<file path="src/rtl/simd_loop_replay_ctrl.sv">
// simd_loop_replay_ctrl
//   Loop-body capture/replay stage placed in front of the iterator address
//   generator. Iteration 0 of a single-level loop is issued live while being
//   written into a local body buffer; iterations 1..iters-1 are replayed from
//   that buffer with in_single_loop set so the iterator does base+stride
//   write-back. With no loop active the block is a registered one-entry
//   pass-through.
// Ports
//   clk, reset                          clock, synchronous active-high reset
//   loop_cfg_valid/ready/iters/num_inst loop configuration handshake
//   inst_in_valid/ready, inst_in        upstream instruction stream
//   inst_out_valid/ready, inst_out      downstream instruction stream (registered)
//   in_single_loop                      inst_out is a replayed beat (iteration >= 1)
//   loop_busy, loop_done, iter_count    loop status
module simd_loop_replay_ctrl #(
  parameter int INST_WIDTH     = 32,
  parameter int BODY_ADDR_BITS = 5,
  parameter int MAX_BODY       = 32,
  parameter int ITER_WIDTH     = 16
) (
  input  logic                    clk,
  input  logic                    reset,
  input  logic                    loop_cfg_valid,
  output logic                    loop_cfg_ready,
  input  logic [ITER_WIDTH-1:0]   loop_cfg_iters,
  input  logic [BODY_ADDR_BITS:0] loop_cfg_num_inst,
  input  logic                    inst_in_valid,
  output logic                    inst_in_ready,
  input  logic [INST_WIDTH-1:0]   inst_in,
  output logic                    inst_out_valid,
  input  logic                    inst_out_ready,
  output logic [INST_WIDTH-1:0]   inst_out,
  output logic                    in_single_loop,
  output logic                    loop_busy,
  output logic                    loop_done,
  output logic [ITER_WIDTH-1:0]   iter_count
);
  localparam int NW = BODY_ADDR_BITS + 1;

  typedef enum logic [1:0] {S_IDLE, S_CAPTURE, S_REPLAY} state_t;
  state_t r_state, w_state_nxt;

  logic [INST_WIDTH-1:0]     r_body [MAX_BODY];
  logic [BODY_ADDR_BITS-1:0] r_wr_ptr, r_rd_ptr, r_last;
  logic [ITER_WIDTH-1:0]     r_iters, r_iter_count;
  logic                      r_out_valid, r_single, r_done;
  logic [INST_WIDTH-1:0]     r_out;

  logic                      w_free, w_in_ready, w_cfg_ok, w_done_nxt;
  logic                      w_idle_fire, w_cap_fire, w_rep_fire, w_load;
  logic                      w_cap_last, w_rep_wrap;
  logic [NW-1:0]             w_num_sat;
  logic [BODY_ADDR_BITS-1:0] w_last;
  logic [INST_WIDTH-1:0]     w_src;

  // Bodies longer than the buffer are clamped; keep the last index, not the count.
  assign w_num_sat  = (loop_cfg_num_inst > NW'(MAX_BODY)) ? NW'(MAX_BODY) : loop_cfg_num_inst;
  assign w_last     = BODY_ADDR_BITS'(w_num_sat - NW'(1));
  assign w_free     = ~r_out_valid | inst_out_ready;
  assign w_cap_last = (r_wr_ptr == r_last);
  assign w_rep_wrap = (r_rd_ptr == r_last);
  assign w_load     = w_idle_fire | w_cap_fire | w_rep_fire;
  // Asynchronous body read keeps replay bubble-free across iteration wraps.
  assign w_src      = w_rep_fire ? r_body[r_rd_ptr] : inst_in;

  always_ff @(posedge clk) begin
    if (reset) r_state <= S_IDLE;
    else       r_state <= w_state_nxt;
  end

  always_comb begin
    w_state_nxt = r_state;
    w_in_ready  = 1'b0;
    w_cfg_ok    = 1'b0;
    w_done_nxt  = 1'b0;
    w_idle_fire = 1'b0;
    w_cap_fire  = 1'b0;
    w_rep_fire  = 1'b0;
    case (r_state)
      S_IDLE: begin
        // A config strobe blocks the same-cycle instruction.
        w_in_ready  = w_free & ~loop_cfg_valid;
        w_idle_fire = w_in_ready & inst_in_valid;
        if (loop_cfg_valid) begin
          if (loop_cfg_iters == '0 || loop_cfg_num_inst == '0) begin
            w_done_nxt = 1'b1;
          end else begin
            w_cfg_ok    = 1'b1;
            w_state_nxt = S_CAPTURE;
          end
        end
      end
      S_CAPTURE: begin
        w_in_ready = w_free;
        w_cap_fire = w_free & inst_in_valid;
        if (w_cap_fire && w_cap_last) begin
          if (r_iters == ITER_WIDTH'(1)) begin
            w_state_nxt = S_IDLE;
            w_done_nxt  = 1'b1;
          end else begin
            w_state_nxt = S_REPLAY;
          end
        end
      end
      S_REPLAY: begin
        w_rep_fire = w_free;
        if (w_free && w_rep_wrap && r_iter_count == r_iters - ITER_WIDTH'(1)) begin
          w_state_nxt = S_IDLE;
          w_done_nxt  = 1'b1;
        end
      end
      default: w_state_nxt = S_IDLE;
    endcase
  end

  always_ff @(posedge clk) begin
    if (reset) begin
      r_out_valid  <= 1'b0;
      r_out        <= '0;
      r_single     <= 1'b0;
      r_done       <= 1'b0;
      r_iter_count <= '0;
      r_iters      <= '0;
      r_last       <= '0;
      r_wr_ptr     <= '0;
      r_rd_ptr     <= '0;
    end else begin
      r_done <= w_done_nxt;
      if (w_free) begin
        r_out_valid <= w_load;
        r_single    <= w_rep_fire;
        if (w_load) r_out <= w_src;
      end
      if (w_cfg_ok) begin
        r_iters      <= loop_cfg_iters;
        r_last       <= w_last;
        r_wr_ptr     <= '0;
        r_iter_count <= '0;
      end
      if (w_cap_fire) begin
        r_wr_ptr <= r_wr_ptr + BODY_ADDR_BITS'(1);
        if (w_cap_last) begin
          // iter_count counts completed iterations; 1 once iteration 0 is out.
          r_iter_count <= ITER_WIDTH'(1);
          r_rd_ptr     <= '0;
        end
      end
      if (w_rep_fire) begin
        if (w_rep_wrap) begin
          r_rd_ptr     <= '0;
          r_iter_count <= r_iter_count + ITER_WIDTH'(1);
        end else begin
          r_rd_ptr <= r_rd_ptr + BODY_ADDR_BITS'(1);
        end
      end
    end
  end

  always_ff @(posedge clk) begin
    if (w_cap_fire) r_body[r_wr_ptr] <= inst_in;
  end

  // Handshake readies are forced low while reset is held.
  assign loop_cfg_ready = (r_state == S_IDLE) & ~reset;
  assign inst_in_ready  = w_in_ready & ~reset;
  assign inst_out_valid = r_out_valid;
  assign inst_out       = r_out;
  assign in_single_loop = r_single;
  assign loop_busy      = (r_state != S_IDLE);
  assign loop_done      = r_done;
  assign iter_count     = r_iter_count;
endmodule

</file>
<file path="config.mk">
export PLATFORM = asap7
export DESIGN_NAME = simd_loop_replay_ctrl
export DESIGN_NICKNAME = d
export VERILOG_FILES = /design/src/rtl/simd_loop_replay_ctrl.sv
export SDC_FILE = /design/constraint.sdc
export NUM_CORES = 1
export LEC_CHECK = 0
export ABC_CLOCK_PERIOD_IN_PS = 600
export BUFFER_PORTS_ARGS = -buffer_cell BUFx2_ASAP7_75t_R
export CORE_ASPECT_RATIO = 0.8
export CORE_MARGIN = 1.5
export CORE_UTILIZATION = 60
export CORNER = BC
export CTS_BUF_LIST = BUFx8_ASAP7_75t_R BUFx16f_ASAP7_75t_R
export CTS_CLUSTER_DIAMETER = 50
export DETAILED_ROUTE_END_ITERATION = 16
export HOLD_SLACK_MARGIN = 12.0
export MAX_ROUTING_LAYER = M5
export PLACE_DENSITY = 0.88
export SLEW_MARGIN = 10
export SYNTH_ARGS = -nofsm -noshare
export SYNTH_HDL_FRONTEND = slang
export SYNTH_SLANG_ARGS = --single-unit
</file>
<file path="constraint.sdc">
# times in ps, capacitances in fF
create_clock -name clk -period 600 [get_ports clk]
set_clock_uncertainty 10 [all_clocks]
set_input_delay 90 -clock clk [delete_from_list [all_inputs] [get_ports clk]]
set_output_delay 90 -clock clk [all_outputs]
set_load 2 [all_outputs]
</file>
==> results of run 1 <==
synthesized netlist by cell type, drive strengths merged (6+ instances only):
master,count
AND2,27
AND3,158
AND4,49
AND5,7
AO21,1110
AOI21,16
BUF,582
DFFHQN,1113
INV,595
NAND2,577
NOR2,983
OA21,48
OA211,570
OAI21,6
OR2,17
OR3,317
OR4,11
OR5,9
XNOR2,21
XOR2,9
worst max path at each step:
| stage | end | slack (ps) | depth (start not counted) |
|---|---|---|---|
| finish | inst_out[29] | 143 | 8 |
| global route | inst_out[13] | 145 | 8 |
| CTS | r_body[13][24] | 198 | 8 |
| detailed placement | r_body[13][26] | 154 | 9 |
| global placement | r_body[13][23] | 164 | 9 |
| floorplan | r_body[22][10] | 312 | 9 |
layout make-up:
class / instances / area share
clock buffer: 59 / 0.02259
tap: 293 / 0.01114
timing repair buffer: 224 / 0.02556
multi-input combinational: 3943 / 0.4795
sequential: 1113 / 0.4234
inverter: 595 / 0.03406
clock inverter: 36 / 0.003803
cell families after synthesis:
group | after synthesis | share of synthesized area
buf+inv | 1177 | 0.09219
simple gates | 2158 | 0.2502
xor+xnor | 30 | 0.006314
compound gates | 1755 | 0.2254
flops | 1113 | 0.4259
tightest hold or removal path: stages:
cell     delay (ps)
BUFx2            11
BUFx2            13
OA211x2          21
placed cells by master (no fill, tap or decap), drive strengths merged, types with 9 or more instances in the layout:
master,instances
OR5,9
OA211,570
XNOR2,21
OR3,317
XOR2,9
AO21,1110
OR4,11
OA21,48
BUF,283
AOI21,16
NAND2,577
AND4,49
OR2,17
AND2,27
INV,630
DFFHQN,1113
AND3,158
NOR2,983
per-stage QoR:
stage	cells	hold WS, ps
floorplan	6233	33.65
global placement	6151	34.59
detailed placement	6151	34.61
CTS	6262	19.59
global route	6263	20.60
finish	6263	26.43
routing by layer:
metal / vias up / GRT usage / part of all wire / routed length (um)
M1: 19930 / - / - / -
M2: 27910 / 0.3166 / 0.36 / 5858
M3: 4112 / 0.2468 / 0.47 / 7557
M4: 249 / 0.02430 / 0.15 / 2372
M5: 0 / 0.01821 / 0.022 / 347
M6: 0 / - / 0 / 0
M7: - / - / 0 / 0
power by group through the flow:
stage	clock (mW)	sequential (mW)	combinational, mW
2_1_floorplan	0	3.15	0.782
3_3_place_gp	0	3.17	0.862
3_5_place_dp	0	3.17	0.873
4_1_cts	1.83	3.07	0.878
5_1_grt	1.91	3.07	0.916
6_report	1.84	3.06	0.885
state kept, by name (all words and copies together), names as in the netlist, 2 cells and up, named ones only:
| name | cells |
|---|---|
| inst_out | 32 |
| iter_count | 16 |
| r_body | 1024 |
| r_iters | 16 |
| r_last | 5 |
| r_rd_ptr | 5 |
| r_state | 2 |
| r_wr_ptr | 5 |
what timing repair did:
item	4_1_cts	5_1_grt
setup endpoints to repair	0	0
endpoints found under the hold margin	16	0
hold buffers	16	0
==> key figures, run 1 <==
Setup path
  – Type of element capturing the critical path: register
  – Buffers & Inverters on Critical Path: 2
  – Critical-path cell list: INVx3, BUFx6f, OA211x2, OR3x1, AND3x1, OR3x1, AND4x1, OA21x2
  – Crit-path slowest cell: DFFHQNx3
  – R2r endpoint: inst_out[29]
  – Most used cell, CP: OR3x1
  – Flop2flop setup slack: 143 ps
  – Crit path kind: reg2reg
  – Crit path max fanout: 77
  – Critical Path AT: 523 ps
  – CP required: 666 ps
  – Critical Path Max Stage Delay: 78 ps
  – Largest delay share family, worst path: buffers and inverters
  – R2R depth: 8
  – CP Launch Type: register

Pwr
  – Peak supply drop: 3.996 mV
  – Comb power frac: 0.153
  – Share of total power in the clock network: 0.318
  – Int Pwr: 4.341 mW
  – P_sw: 1.448 mW
  – Leak: 522.0 nW
  – Total power draw: 5.789 mW
  – Sequential power share: 0.529
  – Sw Share: 0.2501
  – Pwr Density: 7550 nW/um2

Route
  – Remaining antenna violation count: 0
  – Final wirelength: 16140 um
  – Initial DRT Pass Iterations: 4
  – Vias: 52200
  – # DRC: 0
  – Number of DRC markers in iteration 0: 1747
  – Via density: 8.335
  – WL/cell: 2.576 um

Cells and area
  – Fraction of layout cells with a size suffix above 1: 0.1734
  – Register Area: 324.6 um2
  – Final Cell Area: 766.8 um2
  – Fin util: 0.6099
  – Filler cells: 5882
  – Area of the multi-input gates: 367.6 um2
  – Antenna fix cells: 0
  – Area grow syn2layout: 0.6256%
  – Post-layout nets: 5987

Yosys
  – Area fraction of the dominant cell type after synthesis: 0.4259
  – Largest area contributor in the netlist: DFFHQNx1
  – Top post-synthesis cells by area: DFFHQNx1 (43%), AO21x1 (13%), NOR2x1 (11%)
  – Cell area after synthesis: 762.0 um2
  – Count of different cell masters after synthesis: 33
  – Mapped Nets: 6292
  – Post-Syn Instances: 6233
  – Asr flop ratio synth: 0
  – Register area share after synthesis: 0.4259
  – Mean post-synth cell area: 0.1223 um2
  – #FFs+latches synth: 1113
  – Yosys warns: 1
  – Synth Flop Type: DFFHQNx1

Clocking
  – CTS root buf: BUFx8
  – Worst-Skew Late Latency: 85 ps
  – Clock sinks: 1113
  – CTS Buffer Depth: 3
  – Postcts setup bufs: 0
  – Clk slew on worst S/H paths: 20 ps
  – Post_cts resized: 0
  – CTS tree: built
  – Total CTS buffers: 51
  – Htree depth: 2

Status
  – Status: finished, final reports clean

STA
  – Final setup margin: 143.2 ps
  – Worst slew margin: 0.08118
  – Min cycle time layout: 456.8 ps
  – Final Setup Violations: 0
  – Max Clk Rate: 2189 MHz
  – Setup TNS: 0 ps
  – Period utilization: 0.7614
  – RSZ-0062 raised after global routing: false
  – Worst-Margin Slew: 294.0 ps
  – Final-report max-slew violation count: 0
  – Fin. Hold Viols: 0

Floorplanning
  – Die height: 34.87 um
  – Die width: 42.84 um
  – Die ar.: 1494 um2
  – Core footprint: 1257 um2
  – Initial core utilization: 0.6061
  – I/O pin cnt: 113
  – Rows: 117

Place
  – PortBufs: 112
  – Cell Area, Placed: 745.0 um2
  – HPWL after DPL: 9633 um
  – RePlAce Congestion: 0.6350
  – Post-placement setup slack: 154.1 ps

Worst hold path
  – Min-Delay Path Class: in2reg
  – Hold endpoint: r_iters[2]
  – Min-Delay Path Depth: 3
  – Min-delay src: loop_cfg_iters[2]

GRT
  – Global-route wire length before repair: 24580 um
  – Largest net degree at the start of global routing: 160
  – Total grt overflow: 0
  – GRT Total Usage: 0.1619
  – Vias in the first global route: 45690

Flow run
  – Max cap viols: 0
Note: power is estimated with default switching activity, not from simulation.
==> run 2, diff against run 1 <==
--- a/config.mk
+++ b/config.mk
@@ -5,11 +5,11 @@
 export SDC_FILE = /design/constraint.sdc
 export NUM_CORES = 1
 export LEC_CHECK = 0
-export ABC_CLOCK_PERIOD_IN_PS = 600
+export ABC_CLOCK_PERIOD_IN_PS = 369
 export BUFFER_PORTS_ARGS = -buffer_cell BUFx2_ASAP7_75t_R
 export CORE_ASPECT_RATIO = 0.8
 export CORE_MARGIN = 1.5
-export CORE_UTILIZATION = 60
+export CORE_UTILIZATION = 57
 export CORNER = BC
 export CTS_BUF_LIST = BUFx8_ASAP7_75t_R BUFx16f_ASAP7_75t_R
 export CTS_CLUSTER_DIAMETER = 50
==> constraint.sdc (replaced) <==
# times in ps, capacitances in fF
create_clock -name clk -period 369 [get_ports clk]
set_clock_uncertainty 10 [all_clocks]
set_input_delay 55.35 -clock clk [delete_from_list [all_inputs] [get_ports clk]]
set_output_delay 55.35 -clock clk [all_outputs]
set_load 2 [all_outputs]
==> run 2 against run 1 <==
Against the previous run:
- non-clock buffer count increased by 186
- utilization down 1.5 points
- total power is 66% higher
- count of clock-buffer cells in the layout grew 10
- critical endpoint is now inst_out[30]
- largest power group unchanged
==> key figures, run 2 (synthesis results as in run 1) <==
Cells and area
  – Fin util: 0.5947
  – Reg with most FFs: r_body
  – Filler cells: 6030
  – Fin cells: 6459
  – Flip-flop count of the largest register after layout: 1024
  – Fraction of layout cells with a size suffix above 1: 0.1981
  – Post-layout nets: 6174
  – Final Cell Area: 786.6 um2
  – Area grow syn2layout: 3.228%
  – Antenna fix cells: 0
  – Most frequent cells in the layout: AO21x1 (1109), DFFHQNx1 (1109), NOR2x1 (982), INVx1 (599), NAND2x1 (577)

STA
  – Final-report max-slew violation count: 0
  – Max Clk Rate: 2947 MHz
  – Min cycle time layout: 339.3 ps
  – Hold slack: 16.15 ps
  – Period utilization: 0.9195
  – Worst slew margin: 0.4055
  – Setup TNS: 0 ps
  – Worst-Margin Slew: 190.2 ps
  – Final setup margin: 29.69 ps
  – RSZ-0062 raised after global routing: false
  – Final Setup Violations: 0
  – Fin. Hold Viols: 0

Floorplanning
  – Die ar.: 1567 um2
  – Rows: 120
  – Core footprint: 1323 um2
  – Initial core utilization: 0.5761
  – Die height: 35.70 um
  – I/O pin cnt: 113
  – Die width: 43.88 um

Pwr
  – Total power draw: 9.613 mW
  – Leak: 544.3 nW
  – Peak supply drop: 6.338 mV
  – Pwr Density: 12220 nW/um2

Place
  – RePlAce Congestion: 0.6407
  – HPWL after DPL: 10420 um
  – Post-placement setup slack: 48.05 ps
  – Cell Area, Placed: 756.5 um2
  – Placed cells: 6249
  – PortBufs: 112

Route
  – WL/cell: 2.585 um
  – Remaining antenna violation count: 0
  – Via density: 8.206
  – Initial DRT Pass Iterations: 6
  – Final wirelength: 16700 um
  – Number of DRC markers in iteration 0: 1688
  – # DRC: 0
  – Vias: 53000

Worst hold path
  – Min-delay src: inst_in[13]
  – Min-Delay Path Class: in2reg

Setup path
  – CP Launch Type: register
  – Crit path max fanout: 105
  – Type of element capturing the critical path: register
  – Crit path kind: reg2reg
  – CP required: 436 ps
  – Critical Path AT: 406 ps

Clocking
  – CTS tree: built
  – Postcts setup bufs: 0
  – Total CTS buffers: 52
  – CTS Buffer Depth: 3
  – Worst-Skew Late Latency: 91 ps
  – Clk slew on worst S/H paths: 20 ps
  – CTS root buf: BUFx8
  – Htree depth: 2
  – Clock sinks: 1113

GRT
  – GRT Total Usage: 0.1609
  – Total grt overflow: 0
  – Vias in the first global route: 46960
  – Global-route wire length before repair: 25290 um
  – Largest net degree at the start of global routing: 106

Status
  – Status: finished, final reports clean

Flow run
  – Max cap viols: 0
-- run 2: metal layers --
metal | share of wire | routed length [um] | vias to the layer above | track usage
M1 | - | - | 20310 | -
M2 | 0.35 | 5815 | 28380 | 0.3064
M3 | 0.47 | 7886 | 4015 | 0.2480
M4 | 0.16 | 2607 | 300 | 0.02877
M5 | 0.023 | 390 | 0 | 0.01874
M6 | 0 | 0 | 0 | -
M7 | 0 | 0 | - | -
-- run 2: timing repair --
| item | 4_1_cts | 5_1_grt |
|---|---|---|
| resized for setup | 0 | 0 |
| hold endpoints to repair | 529 | 0 |
| hold buffers | 113 | 0 |
-- run 2: final cells by class --
class | instances | area, um2 | area share
tap | 301 | 8.777 | 0.01116
clock inverter | 28 | 2.377 | 0.003021
inverter | 595 | 26.11 | 0.03320
timing repair buffer | 410 | 37.54 | 0.04773
multi-input combinational | 3943 | 367.6 | 0.4674
sequential | 1113 | 324.6 | 0.4127
clock buffer | 69 | 19.51 | 0.02480
-- run 2: final timing paths --
path | endpoint | slack, ps | depth (start not counted)
hold / removal | r_body[14][13] | 16 | 3
setup / recovery | inst_out[30] | 30 | 6
hold reg to reg | r_body[15][25] | 35 | 2
setup reg to reg | inst_out[30] | 30 | 6
-- run 2: power breakdown --
group / internal (mW) / switching (mW)
clock network: 1.54 / 1.61
logic: 0.868 / 0.620
registers: 4.82 / 0.160
total: 7.22 / 2.39
-- run 2: worst max-delay path, cell delays in order (launching register included) --
cell,delay (ps)
DFFHQNx3,75
BUFx24,42
OA211x2,54
OR3x1,25
AO21x1,17
AND4x1,16
OA21x2,18
==> run 3, diff against run 2 <==
--- a/config.mk
+++ b/config.mk
@@ -6,7 +6,6 @@
 export NUM_CORES = 1
 export LEC_CHECK = 0
 export ABC_CLOCK_PERIOD_IN_PS = 369
-export BUFFER_PORTS_ARGS = -buffer_cell BUFx2_ASAP7_75t_R
 export CORE_ASPECT_RATIO = 0.8
 export CORE_MARGIN = 1.5
 export CORE_UTILIZATION = 57
@@ -14,9 +13,10 @@
 export CTS_BUF_LIST = BUFx8_ASAP7_75t_R BUFx16f_ASAP7_75t_R
 export CTS_CLUSTER_DIAMETER = 50
 export DETAILED_ROUTE_END_ITERATION = 16
+export DONT_BUFFER_PORTS = 1
 export HOLD_SLACK_MARGIN = 12.0
 export MAX_ROUTING_LAYER = M5
-export PLACE_DENSITY = 0.88
+export PLACE_DENSITY_LB_ADDON = 0.1
 export SLEW_MARGIN = 10
 export SYNTH_ARGS = -nofsm -noshare
 export SYNTH_HDL_FRONTEND = slang
==> run 3 against run 2 <==
Against the previous run:
- combinational power about the same
- utilization down 0.071 points
- total power up 1.1%
- clock power up 4%
- critical endpoint is now r_body[14][19]
- largest cell class unchanged
- non-clock buffer count down 19
- design area down 0.12%
- flip-flop and latch count unchanged
- sequential power about the same
- critical path depth up 3
- worst setup slack better by 3.7 ps
- via count down 1.8%
- count of clock-buffer cells in the layout up 6
==> key figures, run 3 (synthesis results as in run 1) <==
Status
  – Status: finished, final reports clean

Worst hold path
  – Min-Delay Path Class: in2reg
  – Min-delay src: inst_in[11]

Floorplanning
  – Die ar.: 1567 um2
  – Die height: 35.70 um
  – I/O pin cnt: 113
  – Die width: 43.88 um
  – Core footprint: 1323 um2
  – Initial core utilization: 0.5761
  – Rows: 120

Clocking
  – Clock sinks: 1113
  – CTS Buffer Depth: 3
  – Total CTS buffers: 54
  – Worst-Skew Late Latency: 85 ps
  – Htree depth: 2
  – Post_cts resized: 0
  – CTS tree: built
  – Clk slew on worst S/H paths: 17 ps
  – CTS root buf: BUFx8

Pwr
  – Sw Share: 0.2440
  – Leak: 545.0 nW
  – Int Pwr: 7.347 mW
  – Sequential power share: 0.512
  – Comb power frac: 0.150
  – Peak supply drop: 5.522 mV
  – Pwr Density: 12370 nW/um2
  – Share of total power in the clock network: 0.338
  – P_sw: 2.372 mW

STA
  – Final setup margin: 33.39 ps
  – Fin. Hold Viols: 0
  – Final Setup Violations: 0
  – Period utilization: 0.9095
  – Hold slack: 19.21 ps
  – Max Clk Rate: 2980 MHz
  – Setup TNS: 0 ps
  – Worst-Margin Slew: 195.9 ps
  – Final-report max-slew violation count: 0
  – Worst slew margin: 0.3879
  – RSZ-0062 raised after global routing: false
  – Min cycle time layout: 335.6 ps

Route
  – Remaining antenna violation count: 0
  – Vias: 52030
  – Initial DRT Pass Iterations: 6
  – Number of DRC markers in iteration 0: 1501
  – WL/cell: 2.609 um
  – # DRC: 0
  – Via density: 8.076
  – Final wirelength: 16810 um

Flow run
  – Max cap viols: 0

Setup path
  – CP Launch Type: register
  – Crit path kind: reg2reg
  – Worst r2r src: r_state[1]
  – Critical path origin: r_state[1]
  – Flop2flop setup slack: 33 ps
  – CP required: 436 ps
  – Critical Path AT: 403 ps
  – Crit path max fanout: 32
  – Type of element capturing the critical path: register

Cells and area
  – Reg with most FFs: r_body
  – Post-layout nets: 6157
  – Most frequent cells in the layout: AO21x1 (1109), DFFHQNx1 (1109), NOR2x1 (982), INVx1 (599), NAND2x1 (577)
  – Flip-flop count of the largest register after layout: 1024
  – Fraction of layout cells with a size suffix above 1: 0.1960
  – Antenna fix cells: 0
  – Final Cell Area: 785.7 um2
  – Area grow syn2layout: 3.105%

GRT
  – Vias in the first global route: 44600
  – Global-route wire length before repair: 25130 um
  – Largest net degree at the start of global routing: 121
  – Total grt overflow: 0
  – GRT Total Usage: 0.1621

Place
  – PortBufs: 0
  – HPWL after DPL: 10400 um
  – Post-placement setup slack: 62.12 ps
  – RePlAce Congestion: 0.6176
  – Cell Area, Placed: 747.3 um2
-- run 3: cell count changes in the layout (fill, tap and decap cells not counted) --
cell,delta
BUFx2,-14
BUFx6f,-10
INVx6,-2
INVx5,+2
INVx3,+2
INVx8,-3
INVx2,-1
BUFx16f,+6
BUFx3,+5
CKINVDCx16,-1
-- run 3: power groups by stage --
stage | clock network [mW] | logic, mW | registers [mW]
5_1_grt | 3.41 | 1.52 | 4.98
3_5_place_dp | 0 | 1.32 | 5.15
2_1_floorplan | 0 | 1.27 | 5.13
6_report | 3.28 | 1.46 | 4.98
3_3_place_gp | 0 | 1.31 | 5.15
4_1_cts | 3.29 | 1.45 | 4.99
-- run 3: metal layers --
| layer | vias to the layer above | track usage | wire length, um |
|---|---|---|---|
| M1 | 20270 | - | - |
| M2 | 28810 | 0.3349 | 7294 |
| M3 | 2762 | 0.2382 | 7587 |
| M4 | 192 | 0.02083 | 1659 |
| M5 | 0 | 0.01435 | 271 |
| M6 | 0 | - | 0 |
| M7 | - | - | 0 |
-- run 3: critical path, stage by stage (launching register included) --
cell	delay, ps
DFFHQNx1	62
INVx3	15
OR3x1	33
NOR2x1	34
AND3x1	35
AND2x2	41
BUFx6f	27
NOR2x1	14
AO21x1	17
BUFx2	14
-- run 3: worst paths after layout --
| kind | cells past startpoint | to |
|---|---|---|
| max | 9 | r_body[14][19] |
| min | 3 | r_body[6][11] |
| max reg2reg | 9 | r_body[14][19] |
| min reg2reg | 2 | r_body[3][26] |
-- run 3: layout make-up --
class | instances | area (um2)
Fill cell | 6976 | 537.0
Tap cell | 301 | 8.777
Sequential cell | 1113 | 324.6
Multi-Input combinational cell | 3943 | 367.6
Inverter | 595 | 26.13
Clock buffer | 75 | 21.43
Clock inverter | 25 | 1.545
Timing Repair Buffer | 391 | 35.50
-- run 3: per-stage QoR --
step | power (mW) | std cells | utilization
after floorplan | 6.398 | 6233 | -
after global placement | 6.459 | 6132 | 0.5650
after detailed placement | 6.464 | 6132 | 0.5650
after CTS | 9.731 | 6442 | 0.5939
after global routing | 9.914 | 6443 | 0.5940
final | 9.720 | 6443 | 0.5940
-- run 3: repair_timing --
item                       CTS  global route
hold buffers               210             1
setup buffers                0             0
hold endpoints to repair  1112             1
